<file path="src/rtl/alu6_issue.sv">
// Issue/writeback stage feeding an external combinational 6-bit ALU: instruction FIFO,
// 4x6 register file, IDLE->EXEC->WB sequencer. Define ALU6_ISSUE_FLAGS_EN for wb_zf/wb_nf.
module alu6_issue #(
  parameter int DEPTH = 4
) (
  input  logic       clk,
  input  logic       rst,
  input  logic       in_valid,
  output logic       in_ready,
  input  logic [1:0] in_op,
  input  logic [1:0] in_rd,
  input  logic [1:0] in_ra,
  input  logic [1:0] in_rb,
  output logic [5:0] alu_a,
  output logic [5:0] alu_b,
  output logic [1:0] alu_c,
  input  logic [5:0] alu_f,
  output logic       wb_valid,
  output logic [1:0] wb_rd,
  output logic [5:0] wb_data,
  output logic       busy,
  input  logic [1:0] dbg_sel,
  output logic [5:0] dbg_data
`ifdef ALU6_ISSUE_FLAGS_EN
  ,
  output logic       wb_zf,
  output logic       wb_nf
`endif
);

  localparam int AW = $clog2(DEPTH);

  typedef struct packed {
    logic [1:0] op;
    logic [1:0] rd;
    logic [1:0] ra;
    logic [1:0] rb;
  } instr_t;

  typedef enum logic [1:0] {
    IDLE = 2'd0,
    EXEC = 2'd1,
    WB   = 2'd2
  } state_t;

  instr_t        fifo_mem [DEPTH];
  logic [AW-1:0] wr_ptr;
  logic [AW-1:0] rd_ptr;
  logic [AW:0]   count;
  logic          full;
  logic          empty;
  logic          push;
  logic          pop;
  instr_t        head;

  state_t        state;
  logic [1:0]    rd_q;
  logic [5:0]    rf [4];

  assign full     = (count == (AW + 1)'(DEPTH));
  assign empty    = (count == '0);
  assign in_ready = !full;
  assign push     = in_valid && in_ready;
  assign pop      = (state == IDLE) && !empty;
  assign head     = fifo_mem[rd_ptr];
  assign busy     = !empty || (state != IDLE);
  assign dbg_data = rf[dbg_sel];

  // NOTE: FIFO payload storage has no reset; validity is tracked by count, so
  // stale contents are never observed and the array maps to plain RAM/flops.
  always_ff @(posedge clk) begin
    if (push) fifo_mem[wr_ptr] <= instr_t'{in_op, in_rd, in_ra, in_rb};
  end

  // Pointers wrap naturally because DEPTH is a power of two.
  always_ff @(posedge clk or posedge rst) begin
    if (rst) begin
      wr_ptr <= '0;
      rd_ptr <= '0;
      count  <= '0;
    end else begin
      if (push) wr_ptr <= wr_ptr + 1'b1;
      if (pop)  rd_ptr <= rd_ptr + 1'b1;
      case ({push, pop})
        2'b10:   count <= count + 1'b1;
        2'b01:   count <= count - 1'b1;
        default: count <= count;
      endcase
    end
  end

  // NOTE: the register file is reset (unlike the FIFO payload) because its
  // contents are architecturally visible: operands and dbg_data must read 0.
  always_ff @(posedge clk or posedge rst) begin
    if (rst) begin
      state    <= IDLE;
      alu_a    <= '0;
      alu_b    <= '0;
      alu_c    <= '0;
      rd_q     <= '0;
      wb_valid <= 1'b0;
      wb_rd    <= '0;
      wb_data  <= '0;
`ifdef ALU6_ISSUE_FLAGS_EN
      wb_zf    <= 1'b0;
      wb_nf    <= 1'b0;
`endif
      for (int i = 0; i < 4; i++) rf[i] <= '0;
    end else begin
      case (state)
        IDLE: begin
          if (pop) begin
            alu_a <= rf[head.ra];
            alu_b <= rf[head.rb];
            alu_c <= head.op;
            rd_q  <= head.rd;
            state <= EXEC;
          end
        end
        EXEC: begin
          // ALU inputs have been stable for a full cycle; capture its result.
          wb_valid <= 1'b1;
          wb_rd    <= rd_q;
          wb_data  <= alu_f;
`ifdef ALU6_ISSUE_FLAGS_EN
          wb_zf    <= (alu_f == 6'd0);
          wb_nf    <= alu_f[5];
`endif
          state    <= WB;
        end
        WB: begin
          rf[rd_q] <= alu_f;
          wb_valid <= 1'b0;
`ifdef ALU6_ISSUE_FLAGS_EN
          wb_zf    <= 1'b0;
          wb_nf    <= 1'b0;
`endif
          state    <= IDLE;
        end
        default: state <= IDLE;
      endcase
    end
  end

endmodule
</file>
<file path="config.mk">
export PLATFORM = asap7
export DESIGN_NAME = alu6_issue
export DESIGN_NICKNAME = d
export VERILOG_FILES = /design/src/rtl/alu6_issue.sv
export SDC_FILE = /design/constraint.sdc
export NUM_CORES = 1
export LEC_CHECK = 0
export BUFFER_PORTS_ARGS = -buffer_cell BUFx3_ASAP7_75t_R
export CAP_MARGIN = 20
export CORE_MARGIN = 1
export CORE_UTILIZATION = 54
export CORNER = BC
export CTS_BUF_LIST = BUFx16f_ASAP7_75t_R
export CTS_CLUSTER_DIAMETER = 8
export DETAILED_ROUTE_END_ITERATION = 6
export PLACE_DENSITY = 0.78
export SLEW_MARGIN = 20
export SYNTH_ARGS = -nofsm -noshare
export SYNTH_HDL_FRONTEND = slang
export SYNTH_SLANG_ARGS = --single-unit
</file>
<file path="constraint.sdc">
# times in ps, capacitances in fF
create_clock -name clk -period 200 [get_ports clk]
set_input_delay 60 -clock clk [delete_from_list [all_inputs] [get_ports clk]]
set_output_delay 60 -clock clk [all_outputs]
set_load 3 [all_outputs]
</file>
==> flow_summary.toml, run 1 <==
[global_route]
grt_max_degree = 59
grt_overflow = 0
grtUsageTotal = 0.0942
grt_pass1_vias = 4428
grt_pass1_wl_mm = 2.14

[layout]
stdcell_area_sq_um = 83.6
fillers = 633
fin_nets = 654
layout-drive-gt1-share = 0.383
layout-area-overhead-vs-synth_pct = 23.0
antenna_cells = 0
utilization = 0.676
final_cells = 722

[synth]
synthTopCellsByArea = "DFFASRHQNx1 (32%), DFFHQNx1 (14%), OA21x2 (9.0%), AO21x1 (6.6%), NAND2x1 (5.8%)"
synth_seq_cells = 90
netlist_instances = 490
synth_cell_type_count = 29
ys.flop_type = "DFFASRHQNx1"
synth_top_area_cell = "DFFASRHQNx1"
synth_commonest_cells = "INVx1 (63), OA21x2 (60), DFFASRHQNx1 (58)"
synth_area_sq_um = 68.0
yosys.area.top_type_share = 0.323
ys_seq_area_frac = 0.461
synth_most_common_cell = "INVx1"
yosys_warnings = 1
async_flop_share = 0.644
synth.avg_cell_area_sq_um = 0.139

[detailed_routing]
avgRoutedWirePerCell_um = 1.82
via_count = 4855
ant_nets = 0
firstDrtPassIters = 3
wl_mm = 1.32
m3_length_um = 657
drt_iter0_markers = 121
wl_m4_um = 127
wl_m2_um = 494
drc = 0
vias_per_cell = 6.72

[die]
fp-row-count = 41
fp.dieH_um = 13.2
core-area_sq_um = 124
boundaryPins = 50
initial_utilization = 0.549
die-area_sq_um = 175
die_x_um = 13.2

[pwr]
p_total_mw = 5.18
p_int_mw = 3.26
p_sw_mw = 1.91
peakVddDrop_uv = 25600
p_comb_frac = 0.566
switching_share = 0.369
seq_power_share = 0.294
p_clk_frac = 0.140
power_density_mw_per_mm2 = 61900
p_leak_nw = 46.1

[worst_setup_path]
cp-start-kind = "flop"
path_max_fanout = 2
crit_arrival_ps = 149
critPathKind = "reg2out"
required_ps = 140
critical_path.endpoint_type = "primary output"

[timing]
fin_crit_sh = 1.05
report.final.slew_viol_count = 0
post-route-min-period_ps = 209
fmax_mhz = 4770
slew_headroom = 0.653
max_slew.worst_pin.slew_ps = 111
finalSetupTns_ps = -54.4
hold_violations = 0
finalSetupViolations = 7
fin_skew_ps = 3.01
rsz0062_at_grt = "true"
setup_slack_ps = -9.42

[run]
max_cap_viol_count = 0

[clock_network]
tritoncts = "done"
hold_buffers = 0
clock_latency_ps = 38
cts_sinks = 90
cts_buffers = 9
clockBufferDepth = 2
clkTransAtPathRegs_ps = 10
cts_root_buffer = "BUFx16f"
htreeDepth = 3

[place]
port_buffers = 49
dp.final_hpwl_um = 960
placed_area_sq_um = 77.7
gp_congestion = 0.593
dp.cells = 682

[status]
outcome = "complete, but fails checks"
violations = "negative setup slack"

[min_path]
hold_class = "in2async"
==> critical path, stage by stage, from the launching register on <==
cell         delay, ps
DFFASRHQNx1         47
NAND2x1              8
OA211x2             26
AO21x1              16
BUFx3               15
==> what timing repair did <==
action / 4_1_cts / 5_1_grt
gates resized for setup: 6 / 1
gates cloned: 0 / 0
endpoints found under the setup margin: 8 / 20
pin swaps: 4 / 4
setup buffers: 13 / 11
==> cell type report <==
class	instances	area, sq um	share of cell area
tap	82	2.39	0.0286
sequential	90	31.3	0.375
inverter	65	2.90	0.0347
multi-input combinational	304	30.9	0.370
tie	58	2.54	0.0303
clock buffer	9	2.89	0.0345
clock inverter	7	0.583	0.00697
timing repair buffer	107	10.1	0.120
==> cell families after synthesis <==
logic type | share of synthesized area
AOI/OAI and AO/OA | 0.269
and+or+nand+nor | 0.166
buffers and inverters | 0.0847
xor gates and xnor gates | 0.0165
DFF | 0.461
adders and majority gates | 0.00193
other | 0.000644
==> metrics by stage <==
| step | worst slack (ps) | hold slack, ps |
|---|---|---|
| after floorplan | 0.716 | 47.0 |
| after global placement | -16.1 | 48.4 |
| after detailed placement | -17.3 | 49.0 |
| after CTS | -11.4 | 35.7 |
| after global routing | -13.2 | 35.3 |
| final | -9.42 | 35.9 |
==> state kept, by name, summed over array words and instances, names as in the netlist, 3 cells and up <==
signal / cells
alu_b: 6
alu_a: 6
rf: 24
fifo_mem: 32
wb_data: 6
count: 3
==> worst paths after layout <==
path / from / endpoint / slack, ps / cells after the start
max: rf[11]$_DFFE_PP0P_ / dbg_data[5] / -9 / 4
min: rst / rf[4]$_DFFE_PP0P_ / 36 / 3
max reg2reg: rd_ptr[1]$_DFFE_PP0P_ / alu_b[3]$_DFFE_PP0P_ / 6 / 7
min reg2reg: fifo_mem[1][4]$_DFFE_PP_ / fifo_mem[1][4]$_DFFE_PP_ / 49 / 2
max in group asynchronous: rst / alu_b[1]$_DFFE_PP0P_ / 123 / 3
min in group clk: in_op[0] / fifo_mem[2][6]$_DFFE_PP_ / 37 / 2
==> power groups by stage <==
| stage | sequential, mW | clock [mW] | combinational [mW] |
|---|---|---|---|
| after floorplan | 1.57 | 0 | 2.24 |
| after CTS | 1.53 | 0.727 | 2.84 |
| after global routing | 1.54 | 0.747 | 3.05 |
| final | 1.52 | 0.725 | 2.93 |
| after detailed placement | 1.58 | 0 | 2.70 |
| after global placement | 1.58 | 0 | 2.67 |
==> per-layer routing <==
metal | GRT usage | vias to the layer above | part of all wire
M7 | 0 | - | 0
M6 | 0 | 0 | 0
M5 | 0.0316 | 0 | 0.027
M4 | 0.0226 | 41 | 0.097
M3 | 0.187 | 283 | 0.50
M2 | 0.223 | 2660 | 0.38
M1 | - | 1871 | -
==> placed cells by master (no fill, tap or decap), drive strengths merged <==
master / count
OR3: 17
OR2: 6
MAJ: 1
XNOR2: 7
OA211: 22
OA21: 60
NAND3: 1
NAND2: 45
AND2: 5
OA222: 12
TIEHI: 58
AOI21: 25
AO21: 51
AND3: 6
DFFASRHQN: 58
NOR2: 42
DFFHQN: 32
OR4: 2
AO221: 1
AND4: 1
INV: 72
BUF: 116
No activity file was read; power rests on OpenSTA's default activity.
==> inputs of run 2 (changes only) <==
--- a/config.mk
+++ b/config.mk
@@ -8,12 +8,12 @@
 export BUFFER_PORTS_ARGS = -buffer_cell BUFx3_ASAP7_75t_R
 export CAP_MARGIN = 20
 export CORE_MARGIN = 1
-export CORE_UTILIZATION = 54
+export CORE_UTILIZATION = 55
 export CORNER = BC
-export CTS_BUF_LIST = BUFx16f_ASAP7_75t_R
+export CTS_BUF_LIST = BUFx8_ASAP7_75t_R
 export CTS_CLUSTER_DIAMETER = 8
 export DETAILED_ROUTE_END_ITERATION = 6
-export PLACE_DENSITY = 0.78
+export PLACE_DENSITY = 0.79
 export SLEW_MARGIN = 20
 export SYNTH_ARGS = -nofsm -noshare
 export SYNTH_HDL_FRONTEND = slang
==> run 2 against run 1 <==
  * The run still ends with negative setup slack unresolved
  * Critical path depth did not move
  * Flip-flop and latch count is the same
  * Sequential share of layout area grew 0.80 points
  * Sequential power about the same
  * Via count grew 0.14%
  * Wire length is 1.3% lower
  * Cell count decreased by 0.97%
  * Clock-buffer cell count unchanged
  * Largest power group unchanged
  * Critical endpoint is now dbg_data[1]
  * Final area is 2.1% lower
  * Hold slack got worse by 3.8 ps
==> flow_summary.toml, run 2 (synthesized netlist as in run 1, its figures left out) <==
[status]
outcome = "complete, but fails checks"
violations = "negative setup slack"

[die]
boundaryPins = 50
die-area_sq_um = 172
fp-row-count = 40
die_x_um = 13.1
fp.dieH_um = 13.1
initial_utilization = 0.569
core-area_sq_um = 120

[pwr]
switching_share = 0.380
power_density_mw_per_mm2 = 59500
seq_power_share = 0.316
p_leak_nw = 43.9
p_clk_frac = 0.097
p_int_mw = 3.02
p_comb_frac = 0.586
peakVddDrop_uv = 26800
p_sw_mw = 1.85

[layout]
antenna_cells = 0
final_common_cell = "BUFx3"
regArea_sq_um = 31.3
final_cell_mix = "BUFx3 (89), INVx1 (64), OA21x2 (60), DFFASRHQNx1 (58), TIEHIx1 (58)"
fillers = 635
layout-drive-gt1-share = 0.375
reg_top3 = "fifo_mem (32), rf (24)"
fin_nets = 649
stdcell_area_sq_um = 81.9
final_cells = 715
layout-area-overhead-vs-synth_pct = 20.4
multi_input_area_sq_um = 31.0
top_register = "fifo_mem"
largest_register_ffs = 32

[detailed_routing]
drt_iter0_markers = 106
via_count = 4862
drc = 0
firstDrtPassIters = 3
vias_per_cell = 6.80
wl_m2_um = 469
avgRoutedWirePerCell_um = 1.82
m3_length_um = 652
wl_m4_um = 137
wl_mm = 1.30
ant_nets = 0

[timing]
post-route-min-period_ps = 216
fmax_mhz = 4620
rsz0062_at_grt = "true"
report.final.slew_viol_count = 0
setup_slack_ps = -16.5
fin_crit_sh = 1.08
slew_headroom = 0.742
fin_skew_ps = 2.83
finalSetupViolations = 8
finalSetupTns_ps = -108
max_slew.worst_pin.slew_ps = 82.6
hold_violations = 0

[worst_setup_path]
crit_arrival_ps = 156
cp-start-kind = "flop"
path_max_fanout = 2
crit_path_top_delay_cell = "DFFASRHQNx1"
critPathKind = "reg2out"
critical_path.endpoint_type = "primary output"
required_ps = 140
max_stage_delay_ps = 48
path_cells = "NAND2x1 -> OA211x2 -> AO21x1 -> BUFx3"

[global_route]
grt_pass1_wl_mm = 2.07
grtUsageTotal = 0.0902
grt_pass1_vias = 4445
grt_overflow = 0
grt_max_degree = 47

[place]
port_buffers = 49
dp.final_hpwl_um = 973
placed_area_sq_um = 77.5
gp_congestion = 0.595
dp.cells = 679

[clock_network]
cts_buffers = 9
clkTransAtPathRegs_ps = 15
htreeDepth = 3
cts_root_buffer = "BUFx8"
clockBufferDepth = 2
clock_latency_ps = 42
cts_sinks = 90
tritoncts = "done"
hold_buffers = 0

[min_path]
hold_class = "in2reg"

[run]
max_cap_viol_count = 0
## run 2: cell types whose count changed in the layout (fill, tap and decap cells not counted), moves of 2 or more
cell and change:
INVx4 +2, BUFx6f -2, BUFx3 -6, BUFx4f +2
BUFx8 +9, INVx5 -2, BUFx16f -9
## run 2: worst paths after layout
check | slack, ps | end | from | cells after the start
setup / recovery | -16 | dbg_data[1] | rf[7]$_DFFE_PP0P_ | 4
hold reg to reg | 49 | fifo_mem[2][6]$_DFFE_PP_ | fifo_mem[2][6]$_DFFE_PP_ | 2
setup reg to reg | 5 | alu_b[0]$_DFFE_PP0P_ | rd_ptr[0]$_DFFE_PP0P_ | 6
min in group asynchronous | 36 | rd_q[1]$_DFFE_PP0P_ | rst | 3
hold / removal | 32 | fifo_mem[1][7]$_DFFE_PP_ | in_op[1] | 2
max in group asynchronous | 134 | alu_c[1]$_DFFE_PP0P_ | rst | 3
## run 2: metrics by stage
| stage | utilization | setup WS, ps | hold slack, ps | power, mW |
|---|---|---|---|---|
| after floorplan | - | 0.716 | 47.0 | 3.81 |
| after global placement | 0.648 | -15.5 | 48.6 | 4.22 |
| after detailed placement | 0.648 | -17.5 | 49.2 | 4.26 |
| after CTS | 0.676 | -17.0 | 32.1 | 4.79 |
| after global routing | 0.685 | -19.7 | 30.6 | 5.03 |
| final | 0.685 | -16.5 | 32.1 | 4.87 |
## run 2: repair_timing
action,4_1_cts,5_1_grt
resized for setup,3,2
gates cloned,0,1
pin swaps,2,5
setup buffers,10,9
endpoints found under the setup margin,8,12
## run 2: power groups by stage
stage	Combinational, mW	Sequential, mW	Clock [mW]
floorplan	2.24	1.57	0
global route	2.97	1.56	0.497
CTS	2.77	1.55	0.476
detailed placement	2.67	1.59	0
finish	2.85	1.54	0.475
global placement	2.64	1.59	0
## run 2: area by class of cell
type / count / share of cell area
well taps: 80 / 0.0285
clock inverters: 7 / 0.00908
repair buffers: 101 / 0.116
multi-input cells: 305 / 0.379
tie cells: 58 / 0.0310
inverters: 65 / 0.0353
flip-flops and latches: 90 / 0.383
clock buffers: 9 / 0.0192
## run 2: critical path: cells and delay by family (launching register included)
family | cells | cell delay (ps)
compound gates | 2 | 43
simple gates | 1 | 8
flops | 1 | 48
buf+inv | 1 | 15
## run 2: layer usage
layer,track usage,share of wire
M7,0,0
M6,0,0
M5,0.0298,0.030
M4,0.0192,0.11
M3,0.179,0.50
M2,0.214,0.36
==> inputs of run 3 (changes only) <==
--- a/config.mk
+++ b/config.mk
@@ -8,12 +8,11 @@
 export BUFFER_PORTS_ARGS = -buffer_cell BUFx3_ASAP7_75t_R
 export CAP_MARGIN = 20
 export CORE_MARGIN = 1
-export CORE_UTILIZATION = 55
+export CORE_UTILIZATION = 54
 export CORNER = BC
-export CTS_BUF_LIST = BUFx8_ASAP7_75t_R
 export CTS_CLUSTER_DIAMETER = 8
 export DETAILED_ROUTE_END_ITERATION = 6
-export PLACE_DENSITY = 0.79
+export PLACE_DENSITY = 0.78
 export SLEW_MARGIN = 20
 export SYNTH_ARGS = -nofsm -noshare
 export SYNTH_HDL_FRONTEND = slang
==> run 3 against run 2 <==
  * The run still ends with negative setup slack unresolved
  * Total power shrank 0.56%
  * Final area is essentially flat
  * Critical endpoint unchanged
  * Largest cell class unchanged
  * Combinational power grew 4%
  * Clock-buffer cell count is the same
==> flow_summary.toml, run 3 (synthesized netlist as in run 1, its figures left out) <==
[layout]
reg_top3 = "fifo_mem (32), rf (24)"
antenna_cells = 0
final_common_cell = "BUFx3"
layout-drive-gt1-share = 0.385
multi_input_area_sq_um = 31.1
top_register = "fifo_mem"
regArea_sq_um = 31.3
fin_nets = 656
fillers = 645
largest_register_ffs = 32
stdcell_area_sq_um = 81.9
final_cell_mix = "BUFx3 (95), INVx1 (63), OA21x2 (60), DFFASRHQNx1 (58), TIEHIx1 (58)"
layout-area-overhead-vs-synth_pct = 20.5

[timing]
fin_crit_sh = 1.12
max_slew.worst_pin.slew_ps = 91.0
post-route-min-period_ps = 225
setup_slack_ps = -24.8
slew_headroom = 0.716
finalSetupViolations = 8
rsz0062_at_grt = "true"
whs_ps = 23.4
report.final.slew_viol_count = 0
fin_skew_ps = 3.65
fmax_mhz = 4450
finalSetupTns_ps = -172
hold_violations = 0

[detailed_routing]
drc = 0
firstDrtPassIters = 3
vias_per_cell = 6.74
via_count = 4877
drt_iter0_markers = 118
ant_nets = 0
avgRoutedWirePerCell_um = 1.82
wl_mm = 1.32

[pwr]
peakVddDrop_uv = 25200
p_comb_frac = 0.610
seq_power_share = 0.312
power_density_mw_per_mm2 = 59100
p_leak_nw = 44.1
p_int_mw = 2.98
p_clk_frac = 0.078
p_total_mw = 4.84
switching_share = 0.385
p_sw_mw = 1.87

[clock_network]
clockBufferDepth = 2
clock_latency_ps = 49
cts_sinks = 90
htreeDepth = 3
tritoncts = "done"
clkTransAtPathRegs_ps = 22
hold_buffers = 0
cts_root_buffer = "BUFx4"
cts_buffers = 9

[global_route]
grt_overflow = 0
grtUsageTotal = 0.0923
grt_pass1_wl_mm = 2.11
grt_max_degree = 59
grt_pass1_vias = 4420

[die]
die_x_um = 13.2
fp.dieH_um = 13.2
fp-row-count = 41
die-area_sq_um = 175
boundaryPins = 50
initial_utilization = 0.549
core-area_sq_um = 124

[place]
placed_area_sq_um = 77.7
port_buffers = 49
dp.final_hpwl_um = 960
place_ws_ps = -17.3
gp_congestion = 0.593

[worst_setup_path]
cp-start-kind = "flop"
path_max_fanout = 2
critical_path.endpoint_type = "primary output"
crit_arrival_ps = 165
r2r-start = "rd_ptr[1]$_DFFE_PP0P_"
r2r-end = "alu_b[4]$_DFFE_PP0P_"
r2r_slack_ps = 7
critPathKind = "reg2out"
reg2reg_depth = 7
required_ps = 140

[status]
violations = "negative setup slack"
outcome = "complete, but fails checks"

[min_path]
hold_end = "fifo_mem[1][7]$_DFFE_PP_"
whs_path_depth = 2
hold_class = "in2reg"
hold_start = "in_op[1]"

[run]
max_cap_viol_count = 0
[run 3: changes by cell type in the layout (fill, tap and decap cells not counted), sizes merged]
cell / before / now
INV: 71 / 72
BUF: 110 / 117
CKINVDC: 1 / 0
[run 3: worst max-delay path by stage]
stage                      start     endpoint  slack [ps]  cells past startpoint
2_1_floorplan         dbg_sel[1]  dbg_data[4]         0.7                      5
3_3_place_gp          dbg_sel[1]  dbg_data[3]         -16                      5
3_5_place_dp          dbg_sel[1]  dbg_data[3]         -17                      5
4_1_cts        rf[7]$_DFFE_PP0P_  dbg_data[1]         -26                      4
5_1_grt        rf[7]$_DFFE_PP0P_  dbg_data[1]         -31                      4
6_report       rf[7]$_DFFE_PP0P_  dbg_data[1]         -25                      4
[run 3: cell type report]
| type | count | area share |
|---|---|---|
| Sequential cell | 90 | 0.382 |
| Inverter | 65 | 0.0354 |
| Tap cell | 82 | 0.0292 |
| Multi-Input combinational cell | 305 | 0.379 |
| Clock buffer | 9 | 0.0112 |
| Clock inverter | 7 | 0.00712 |
| Timing Repair Buffer | 108 | 0.125 |
| Tie cell | 58 | 0.0310 |
[run 3: what timing repair did]
item | CTS | global route
gates cloned | 0 | 1
pin swaps | 4 | 10
setup endpoints to repair | 8 | 20
setup buffers | 12 | 13
gates resized for setup | 4 | 1
[run 3: per-stage QoR]
stage	instances	utilization
2_1_floorplan	547	-
3_3_place_gp	682	0.628
3_5_place_dp	682	0.628
4_1_cts	710	0.650
5_1_grt	724	0.662
6_report	724	0.662
[run 3: worst max-delay path, stage by stage, from the launching register on]
cell and delay (ps):
DFFASRHQNx1 49, NAND2x1 8, OA211x2 27, AO21x1 17
BUFx3 15
[run 3: power groups by stage]
| stage | Clock (mW) | Combinational [mW] | Sequential (mW) |
|---|---|---|---|
| 5_1_grt | 0.397 | 3.08 | 1.53 |
| 3_3_place_gp | 0 | 2.67 | 1.58 |
| 6_report | 0.377 | 2.96 | 1.51 |
| 3_5_place_dp | 0 | 2.70 | 1.58 |
| 2_1_floorplan | 0 | 2.24 | 1.57 |
| 4_1_cts | 0.380 | 2.83 | 1.53 |
[run 3: metal layers]
metal,wire length (um),GRT usage,vias up
M7,0,0,-
M6,0,0,0
M5,42,0.0312,0
M4,127,0.0206,39
M3,660,0.182,297
M2,487,0.221,2663
M1,-,-,1878
